[config.mk]
export PLATFORM = ihp-sg13g2
export DESIGN_NAME = p05_rr_arbiter
export DESIGN_NICKNAME = d
export VERILOG_FILES = /design/src/rtl/p05_arb_pkg.sv /design/src/rtl/p05_rr_pick.sv /design/src/rtl/p05_rr_arbiter.sv
export SDC_FILE = /design/constraint.sdc
export NUM_CORES = 1
export LEC_CHECK = 0
export ABC_AREA = 1
export BUFFER_PORTS_ARGS = -buffer_cell sg13g2_buf_2
export CAP_MARGIN = 25
export CORE_AREA = 18 18 81 84
export CTS_CLUSTER_DIAMETER = 50
export DETAILED_ROUTE_END_ITERATION = 10
export DIE_AREA = 0 0 99 102
export PLACE_DENSITY = 0.63
export SLEW_MARGIN = 20
export SYNTH_ARGS = -nofsm -noshare
export SYNTH_HDL_FRONTEND = slang
export SYNTH_SLANG_ARGS = --single-unit
[constraint.sdc]
create_clock -name clk -period 1.16 [get_ports clk]
set_input_delay 0.232 -clock clk [delete_from_list [all_inputs] [get_ports clk]]
set_output_delay 0.232 -clock clk [all_outputs]
set_load 0.02 [all_outputs]
[src/rtl/p05_arb_pkg.sv]
// p05_arb_pkg: shared FSM state type and default sizing constants for the round-robin arbiter.
package p05_arb_pkg;
   typedef enum logic [1:0] {IDLE, GRANT, RELEASE} state_t;
   localparam int N_REQ_DEFAULT = 4;
   localparam int MAX_HOLD_DEFAULT = 15;
endpackage

[src/rtl/p05_rr_pick.sv]
// p05_rr_pick: combinational search for the first set request at or above ptr, wrapping to 0.
module p05_rr_pick #(
   parameter int N = 4,
   parameter int W = $clog2(N)
) (
   input  logic [N-1:0] req,
   input  logic [W-1:0] ptr,
   output logic         found,
   output logic [W-1:0] idx
);
   logic [W:0]   s;
   logic [W-1:0] j;
   // Scan farthest-first so the candidate nearest ptr is the last one written.
   always_comb begin
      found = |req;
      idx = '0;
      s = '0;
      j = '0;
      for (int k = N - 1; k >= 0; k--) begin
         s = {1'b0, ptr} + (W+1)'(k);
         j = (s >= (W+1)'(N)) ? W'(s - (W+1)'(N)) : W'(s);
         if (req[j]) idx = j;
      end
   end
endmodule

[src/rtl/p05_rr_arbiter.sv]
// p05_rr_arbiter: round-robin arbiter with held grants and a dead cycle between grants.
// Define P05_ARB_TIMEOUT_EN to revoke a grant after MAX_HOLD cycles.
module p05_rr_arbiter
   import p05_arb_pkg::*;
#(
   parameter int N_REQ = N_REQ_DEFAULT,
   parameter int MAX_HOLD = MAX_HOLD_DEFAULT
) (
   input  logic                       clk,
   input  logic                       rst,
   input  logic [N_REQ-1:0]           req,
   output logic [N_REQ-1:0]           gnt,
   output logic                       gnt_valid,
   output logic [$clog2(N_REQ)-1:0]   gnt_id,
   output logic                       timeout
);
   localparam int W = $clog2(N_REQ);
   state_t           state_q;
   logic [N_REQ-1:0] gnt_q;
   logic [W-1:0]     gnt_id_q;
   logic [W-1:0]     ptr_q;
   logic             gnt_valid_q;
   logic             pick_found;
   logic [W-1:0]     pick_idx;
`ifdef P05_ARB_TIMEOUT_EN
   localparam logic [7:0] HOLD_LAST = 8'(MAX_HOLD - 1);
   logic [7:0] hold_q;
   logic       timeout_q;
`endif
   p05_rr_pick #(.N(N_REQ)) u_pick (
      .req   (req),
      .ptr   (ptr_q),
      .found (pick_found),
      .idx   (pick_idx)
   );
   always_ff @(posedge clk) begin
      if (rst) begin
         state_q <= IDLE;
         ptr_q <= '0;
         gnt_q <= '0;
         gnt_valid_q <= 1'b0;
         gnt_id_q <= '0;
`ifdef P05_ARB_TIMEOUT_EN
         hold_q <= '0;
         timeout_q <= 1'b0;
`endif
      end else begin
`ifdef P05_ARB_TIMEOUT_EN
         timeout_q <= 1'b0;
`endif
         if (state_q == GRANT) begin
            if (!req[gnt_id_q]) begin
               state_q <= RELEASE;
               gnt_q <= '0;
               gnt_valid_q <= 1'b0;
               gnt_id_q <= '0;
`ifdef P05_ARB_TIMEOUT_EN
            end else if (hold_q == HOLD_LAST) begin
               state_q <= RELEASE;
               gnt_q <= '0;
               gnt_valid_q <= 1'b0;
               gnt_id_q <= '0;
               timeout_q <= 1'b1;
            end else begin
               hold_q <= hold_q + 8'd1;
`endif
            end
         end else if (pick_found) begin
            state_q <= GRANT;
            gnt_q <= N_REQ'(1) << pick_idx;
            gnt_valid_q <= 1'b1;
            gnt_id_q <= pick_idx;
            ptr_q <= (pick_idx == W'(N_REQ - 1)) ? '0 : pick_idx + 1'b1;
`ifdef P05_ARB_TIMEOUT_EN
            hold_q <= '0;
`endif
         end else begin
            state_q <= IDLE;
         end
      end
   end
   assign gnt = gnt_q;
   assign gnt_valid = gnt_valid_q;
   assign gnt_id = gnt_id_q;
`ifdef P05_ARB_TIMEOUT_EN
   assign timeout = timeout_q;
`else
   assign timeout = 1'b0;
`endif
endmodule

==> impl_metrics.json, run 1 <==
{
  "drv_fanout": 0,
  "finalHoldViolCount": 0,
  "worstReg2RegStart": "ptr_q[0]$_SDFFE_PP0P_",
  "synth_top_area_frac": 0.382,
  "grt_overflow": 0,
  "vias": 755,
  "initial_utilization": 0.352,
  "die_w_um": 99,
  "grt_pass1_vias": 751,
  "viasPerCell": 5.35,
  "clk_latency_ns": 0.16,
  "critPathLaunchType": "flop",
  "endpoint_kind": "flop",
  "drive_gt1_frac": 0.284,
  "ys_ff_latch": 11,
  "fin_crit_sh": 0.981,
  "cp.arrival_ns": 1.19,
  "synth_warnings": 1,
  "crit_start": "ptr_q[0]$_SDFFE_PP0P_",
  "ys_seq_area_frac": 0.382,
  "layout.nets": 148,
  "drc": 0,
  "post-route-util": 0.426,
  "cts_made_buffers": 3,
  "port_buffers": 12,
  "core_region_area_um2": 4010,
  "htreeDepth": 1,
  "syn-mean-instance-area_um2": 13.3,
  "gp_congestion": 0.463,
  "syn_inst": 106,
  "antenna_left": 0,
  "io-pin-count": 14,
  "dr.pass1.iters": 4,
  "synth_area_um2": 1410,
  "grt_first_pass_wirelength_um": 4330,
  "row_count": 17,
  "cts_sinks": 11,
  "root_buffer": "buf_2",
  "vdd_drop_max_mv": 7.28,
  "slew_viol_final": 0,
  "drt-initial-drc-count": 47,
  "cts_tree": "built",
  "post_drt_wl_per_cell_um": 18.2,
  "min_from": "rst",
  "synth.distinct_cells": 25,
  "status": "finished clean",
  "synthTopCellsByArea": "dfrbpq_1 (38%), nand2_1 (12%), nand3_1 (9.0%)",
  "clkTransAtPathRegs_ns": 0.06,
  "grt_antenna_before_repair": 0,
  "leakage_uw": 0.147,
  "hold_class": "in2reg",
  "clock_path_buffers": 2,
  "worstPathRequired_ns": 1.21,
  "grt_usage": 0.0377,
  "dp_hpwl_um": 2100,
  "finClkSkew_ns": 0.000400,
  "grt_start_max_net_pins": 9,
  "rsz0062_at_grt": "yes",
  "regToRegSetupSlack_ns": 0.02,
  "p_per_area_nw_per_um2": 921,
  "path_max_fanout": 8,
  "yosysTopAreaCell": "dfrbpq_1",
  "min_period_ns": 1.14,
  "criticalPathCategory": "reg2reg",
  "drt-total-wl_um": 2560,
  "final-setup-viol-count": 0,
  "dieArea_um2": 10100,
  "nFillCells": 275,
  "dieHeight_um": 102,
  "setup-tns-final_ns": 0,
  "tap_cells": 0,
  "area_growth_pct": 21.0,
  "worst-slew-pin-transition_ns": 0.246,
  "slew_headroom": 0.902,
  "maxCapViolCount": 0,
  "max_freq_mhz": 879,
  "antenna_cells": 0
}
-- critical path: stages (launching register included) --
cell,delay [ns]
dfrbpq_2,0.21
buf_8,0.09
inv_8,0.03
nand2_2,0.03
nand2_2,0.08
o21ai_1,0.13
nand4_1,0.16
buf_2,0.12
or2_1,0.12
a21oi_2,0.06
-- registers in the layout (all words and copies together) (netlist names) --
name       flops
state_q        2
gnt_id         2
ptr_q          2
gnt_valid      1
gnt            4
-- final timing paths --
kind,cells past startpoint,end
worst max-delay path,9,gnt[2]$_SDFFE_PP0P_
worst min-delay path,2,gnt[3]$_SDFFE_PP0P_
worst max register to register,9,gnt[2]$_SDFFE_PP0P_
worst min register to register,2,gnt_valid$_SDFFE_PP0P_
-- layout make-up --
type	instances	area, µm²	share of cell area
tie cells	12	87.1	0.0510
repair buffers	25	230	0.135
multi-input cells	80	749	0.439
clock buffers	3	27.2	0.0159
inverters	9	67.1	0.0393
flip-flops and latches	11	541	0.317
clock inverters	1	5.44	0.00319
-- kinds of logic (layout without fill, tap and decap cells) --
kind of cell | after synthesis | count (layout) | synth area share
and+or+nand+nor | 62 | 62 | 0.374
AOI/OAI and AO/OA | 16 | 16 | 0.112
other | 2 | 12 | 0.0103
DFF | 11 | 11 | 0.382
xor gates and xnor gates | 2 | 2 | 0.0206
buffers and inverters | 13 | 38 | 0.102
-- through the flow --
step	hold WS, ns	total power (µW)	area [µm²]	setup slack (ns)	std cells
after floorplan	0.325	1230	1480	0.151	116
after global placement	0.276	1350	1580	0.0101	131
after detailed placement	0.286	1370	1580	-0.00341	131
after CTS	0.216	1490	1620	0.00985	135
after global routing	0.213	1680	1710	-0.0727	141
final	0.221	1570	1710	0.0217	141
-- power by group --
group	internal, µW	switching (µW)	total (µW)
combinational	305	440	745
sequential	656	39.4	695
clock	54.3	77.3	132
-- routing by layer --
metal	wire [µm]	global-route usage
Metal2	1440	0.101
Metal3	1100	0.0546
Metal4	25	0
Metal5	0	0
-- what timing repair did --
item | 4_1_cts | 5_1_grt
setup buffers | 0 | 6
hold buffers | 0 | 0
resized for setup | 0 | 13
setup endpoints to repair | 0 | 6
-- cell usage after synthesis --
master    instances
o21ai_1           3
nor2_1            6
tielo             1
inv_4             2
buf_1             2
nor4_1            1
or2_1             2
a21oi_2           2
inv_1             7
nand2b_1          3
nand2_2           7
dfrbpq_1         11
nand2_1          23
buf_8             1
buf_16            1
nor3_1            1
xor2_1            1
a22oi_1           1
tiehi             1
and2_1            1
xnor2_1           1
nand4_1           2
nand3_1          14
a21oi_1          10
nor2b_1           2
-- placed cells by master (no fill, tap or decap), drive strengths merged --
master,count
a21oi,12
a22oi,1
and2,1
buf,28
dfrbpq,11
inv,10
nand2,30
nand2b,3
nand3,14
nand4,2
nor2,6
nor2b,2
nor3,1
nor4,1
o21ai,3
or2,2
tiehi,11
tielo,1
xnor2,1
xor2,1
No activity file was read; power rests on OpenSTA's default activity.
==> run 2: changes to the inputs <==
--- a/config.mk
+++ b/config.mk
@@ -12,6 +12,7 @@
 export CTS_CLUSTER_DIAMETER = 50
 export DETAILED_ROUTE_END_ITERATION = 10
 export DIE_AREA = 0 0 99 102
+export MAX_ROUTING_LAYER = Metal4
 export PLACE_DENSITY = 0.63
 export SLEW_MARGIN = 20
 export SYNTH_ARGS = -nofsm -noshare
==> run 2 against run 1 <==
Against the previous run:
- die area did not move
- final area unchanged
- largest power group unchanged
- critical path type unchanged
- power barely moved
==> impl_metrics.json, run 2 (synthesis results as in run 1) <==
{
  "antenna_left": 0,
  "min_from": "rst",
  "drc": 0,
  "grt_start_max_net_pins": 9,
  "total_power_uw": 1570,
  "critPathLaunchType": "flop",
  "drt-initial-drc-count": 59,
  "core_region_area_um2": 4010,
  "hold_class": "in2reg",
  "min_period_ns": 1.14,
  "slowest_delay_ns": 0.21,
  "root_buffer": "buf_2",
  "criticalPathCategory": "reg2reg",
  "final-setup-viol-count": 0,
  "slew_headroom": 0.905,
  "grt_pass1_vias": 760,
  "path_max_fanout": 8,
  "row_count": 17,
  "nFillCells": 275,
  "die_w_um": 99,
  "clkTransAtPathRegs_ns": 0.06,
  "leakage_uw": 0.147,
  "cts_hold_buf": 0,
  "worstReg2RegStart": "ptr_q[0]$_SDFFE_PP0P_",
  "fin_crit_sh": 0.980,
  "stdcell_count": 141,
  "post-route-util": 0.426,
  "maxCapViolCount": 0,
  "port_buffers": 12,
  "rsz0062_at_grt": "yes",
  "finClkSkew_ns": 0.000771,
  "cts_sinks": 11,
  "multi_input_area_um2": 749,
  "dr.pass1.iters": 4,
  "crit_path_cell_trace": "buf_8 > inv_8 > nand2_2 > nand2_2 > o21ai_1 > nand4_1 > buf_2 > or2_1 > a21oi_2",
  "drt-total-wl_um": 2550,
  "clk_latency_ns": 0.16,
  "status": "finished clean",
  "grt_overflow": 0,
  "dp_hpwl_um": 2100,
  "viasPerCell": 5.43,
  "drv_fanout": 0,
  "gp_congestion": 0.571,
  "antenna_cells": 0,
  "largest_reg_flops": 4,
  "htreeDepth": 1,
  "worst-slew-pin-transition_ns": 0.238,
  "area_growth_pct": 21.0,
  "hold_end": "gnt[3]$_SDFFE_PP0P_",
  "dieHeight_um": 102,
  "holdWs_ns": 0.220,
  "initial_utilization": 0.352,
  "regToRegSetupSlack_ns": 0.02,
  "min_path_cells": 2,
  "io-pin-count": 14,
  "critPathMostFrequentCell": "nand2_2",
  "vias": 765,
  "slew_viol_final": 0,
  "rr_worst_depth": 9,
  "p_per_area_nw_per_um2": 921,
  "clock_path_buffers": 2,
  "tap_cells": 0,
  "endpoint_kind": "flop",
  "vdd_drop_max_mv": 7.28,
  "worstPathRequired_ns": 1.21,
  "reg2reg_to": "gnt[2]$_SDFFE_PP0P_",
  "cts_tree": "built",
  "max_freq_mhz": 880,
  "grt_usage": 0.0520,
  "dieArea_um2": 10100,
  "finalHoldViolCount": 0,
  "ff_latch_area_um2": 541,
  "grt_antenna_before_repair": 0,
  "post_drt_wl_per_cell_um": 18.1,
  "cp.arrival_ns": 1.18,
  "layout.nets": 148,
  "grt_first_pass_wirelength_um": 4330,
  "cts_made_buffers": 3,
  "drive_gt1_frac": 0.284,
  "layout_common_cells": "nand2_1 (17), buf_2 (17), nand3_1 (14)",
  "setup-tns-final_ns": 0,
  "cp_slowest_cell": "dfrbpq_2",
  "place_inst": 131
}
==> run 2: cell counts in the layout (fill, tap and decap cells not counted) <==
No cell type changed its count.
==> run 2: power by group <==
group / internal [µW] / total, µW / switching, µW
sequential: 656 / 695 / 39.0
combinational: 305 / 746 / 441
clock: 54.3 / 132 / 77.7
total: 1020 / 1570 / 557
==> run 2: what timing repair did <==
| item | in CTS | in global routing |
|---|---|---|
| gates resized for setup | 0 | 13 |
| setup buffers | 0 | 6 |
| endpoints found under the setup margin | 0 | 6 |
==> run 2: worst max-delay path, delay by kind of cell, from the launching register on <==
family	cells	cell delay, ns
DFF	1	0.21
AOI/OAI and AO/OA	2	0.19
buffers and inverters	3	0.24
and+or+nand+nor	4	0.39
==> run 2: layer usage <==
metal,routed length (µm),track usage,up-vias
Metal1,-,-,414
Metal2,1420,0.101,343
Metal4,41,0,0
Metal5,0,-,-
Metal3,1090,0.0546,8
==> run 2: area by class of cell <==
cell class / count / area share
clock buffers: 3 / 0.0159
tie cells: 12 / 0.0510
multi-input cells: 80 / 0.439
repair buffers: 25 / 0.135
inverters: 9 / 0.0393
clock inverters: 1 / 0.00319
flip-flops and latches: 11 / 0.317
==> run 2: worst max-delay path by stage <==
stage / startpoint / end / slack [ns] / cells after the start
3_3_place_gp: req[2] / gnt[2]$_SDFFE_PP0P_ / 0.01 / 6
5_1_grt: ptr_q[0]$_SDFFE_PP0P_ / gnt[1]$_SDFFE_PP0P_ / -0.07 / 11
6_report: ptr_q[0]$_SDFFE_PP0P_ / gnt[2]$_SDFFE_PP0P_ / 0.02 / 9
2_1_floorplan: ptr_q[0]$_SDFFE_PP0P_ / ptr_q[1]$_SDFFE_PP0P_ / 0.15 / 9
4_1_cts: ptr_q[0]$_SDFFE_PP0P_ / gnt[1]$_SDFFE_PP0P_ / 0.01 / 11
3_5_place_dp: req[3] / gnt[1]$_SDFFE_PP0P_ / -0.003 / 11
==> run 2: metrics by stage <==
step / setup slack (ns) / cell area [µm²]
floorplan: 0.151 / 1480
global placement: 0.0101 / 1580
detailed placement: -0.00341 / 1580
CTS: 0.00985 / 1620
global route: -0.0726 / 1710
finish: 0.0230 / 1710
==> run 3: changes to the inputs <==
==> constraint.sdc (replaced) <==
create_clock -name clk -period 1.3 [get_ports clk]
set_input_delay 0.26 -clock clk [delete_from_list [all_inputs] [get_ports clk]]
set_output_delay 0.26 -clock clk [all_outputs]
set_load 0.02 [all_outputs]
==> run 3 against run 2 <==
Against the previous run:
- global-route usage rose by 0.35 points
- wire length fell by 0.51%
- combinational power down 24%
- largest cell class unchanged
- sequential cell count unchanged
==> impl_metrics.json, run 3 (synthesis results as in run 1) <==
{
  "status": "finished clean",
  "vdd_drop_max_mv": 4.93,
  "path_max_fanout": 6,
  "stdcell_area_um2": 1600,
  "drt-total-wl_um": 2540,
  "max_freq_mhz": 862,
  "core_region_area_um2": 4010,
  "leakage_uw": 0.154,
  "slew_headroom": 0.900,
  "slowest_delay_ns": 0.25,
  "root_buffer": "buf_2",
  "cts_sinks": 11,
  "grt_first_pass_wirelength_um": 4450,
  "wl_metal2_um": 1310,
  "switchingPower_uw": 455,
  "clock_power_share": 0.089,
  "clock_path_buffers": 2,
  "regToRegSetupSlack_ns": 0.14,
  "crit_path_cell_trace": "buf_1 > nand2_2 > nand3_1 > nand2_1 > nand2_1 > nand3_1 > nand2_2 > nand3_1 > a21oi_1",
  "final-setup-viol-count": 0,
  "finClkSkew_ns": 0.00109,
  "layout.nets": 141,
  "antenna_left": 0,
  "area_growth_pct": 13.2,
  "worst-slew-pin-transition_ns": 0.251,
  "dr.pass1.iters": 4,
  "drc": 0,
  "cp_slowest_cell": "dfrbpq_2",
  "p_comb_frac": 0.431,
  "port_buffers": 12,
  "p_int_uw": 856,
  "switching_share": 0.347,
  "die_w_um": 99,
  "worstPathRequired_ns": 1.34,
  "viasPerCell": 5.54,
  "holdWs_ns": 0.232,
  "slew_viol_final": 0,
  "finalHoldViolCount": 0,
  "cts_made_buffers": 3,
  "htreeDepth": 1,
  "initial_utilization": 0.352,
  "tap_cells": 0,
  "setup-tns-final_ns": 0,
  "grt_antenna_before_repair": 0,
  "dieHeight_um": 102,
  "critPathMostFrequentCell": "nand3_1",
  "clk_latency_ns": 0.16,
  "maxCapViolCount": 0,
  "cp.arrival_ns": 1.20,
  "io-pin-count": 14,
  "wl_metal4_um": 131,
  "criticalPathCategory": "reg2reg",
  "clkTransAtPathRegs_ns": 0.06,
  "p_seq_frac": 0.481,
  "post_drt_wl_per_cell_um": 18.9,
  "antenna_cells": 0,
  "layout_common_cells": "nand2_1 (23), buf_2 (17), nand3_1 (14)",
  "drt-initial-drc-count": 49,
  "drive_gt1_frac": 0.224,
  "hold_class": "in2reg",
  "grt_pass1_vias": 767,
  "vias": 743,
  "grt_start_max_net_pins": 9,
  "rsz0062_at_grt": "no",
  "grt_overflow": 0,
  "drv_fanout": 0,
  "fin_crit_sh": 0.892,
  "min_period_ns": 1.16,
  "gp_congestion": 0.575,
  "p_per_area_nw_per_um2": 820,
  "placed_cell_area_um2": 1550,
  "cts_tree": "built",
  "dieArea_um2": 10100,
  "critPathLaunchType": "flop",
  "row_count": 17,
  "dp_hpwl_um": 2100,
  "grt_usage": 0.0554,
  "final_common_cell": "nand2_1",
  "largest_reg_flops": 4,
  "endpoint_kind": "flop",
  "wl_metal3_um": 1090
}
run 3: changes by cell type in the layout (fill, tap and decap cells not counted), moves of 2 or more:
cell     change
buf_1        -6
nand2_1      +6
nand2_2      -6
nor2_1       +2
nor2_2       -2
run 3: power by group through the flow:
| stage | logic (µW) | registers (µW) | clock network (µW) |
|---|---|---|---|
| after CTS | 554 | 628 | 123 |
| after global routing | 645 | 639 | 139 |
| after floorplan | 432 | 664 | 0 |
| after detailed placement | 550 | 637 | 0 |
| after global placement | 543 | 637 | 0 |
| final | 565 | 630 | 116 |
run 3: final cells by class:
cell class	count	area [µm²]
clock buffer	3	27.2
inverter	9	59.9
multi-input combinational	80	715
sequential	11	541
fill	272	2410
tie	12	87.1
clock inverter	1	5.44
timing repair buffer	18	163
run 3: critical path: cells and delay by family (launching register included):
kind                   cells  cell delay (ns)
buffers and inverters      1             0.14
AND/OR/NAND/NOR            7             0.55
flip-flops                 1             0.25
AO/OA/AOI/OAI              1             0.09
run 3: what timing repair did:
action                                  in CTS  in global routing
hold buffers                                 0                  0
resized for setup                            0                  3
setup buffers                                0                  1
hold endpoints to repair                     0                  0
endpoints found under the setup margin       0                  6
run 3: worst paths after layout:
kind | startpoint | endpoint | cells after the start
min reg2reg | gnt_valid$_SDFFE_PP0P_ | gnt_valid$_SDFFE_PP0P_ | 2
max reg2reg | ptr_q[0]$_SDFFE_PP0P_ | gnt[1]$_SDFFE_PP0P_ | 9
min | rst | gnt[2]$_SDFFE_PP0P_ | 2
max | ptr_q[0]$_SDFFE_PP0P_ | gnt[1]$_SDFFE_PP0P_ | 9
run 3: layer usage:
metal / vias up / track usage / share of wire
Metal1: 398 / - / -
Metal3: 26 / 0.0617 / 0.43
Metal5: - / - / 0
Metal4: 0 / 0 / 0.052
Metal2: 319 / 0.103 / 0.52
run 3: stage by stage:
step                      setup WS (ns)  utilization  power, µW  cells
final                             0.140        0.399       1310    134
after global routing            0.00906        0.399       1420    134
after CTS                        0.0720        0.394       1310    133
after detailed placement          0.100        0.386       1190    129
after global placement            0.115        0.386       1180    129
after floorplan                   0.291            -       1100    116
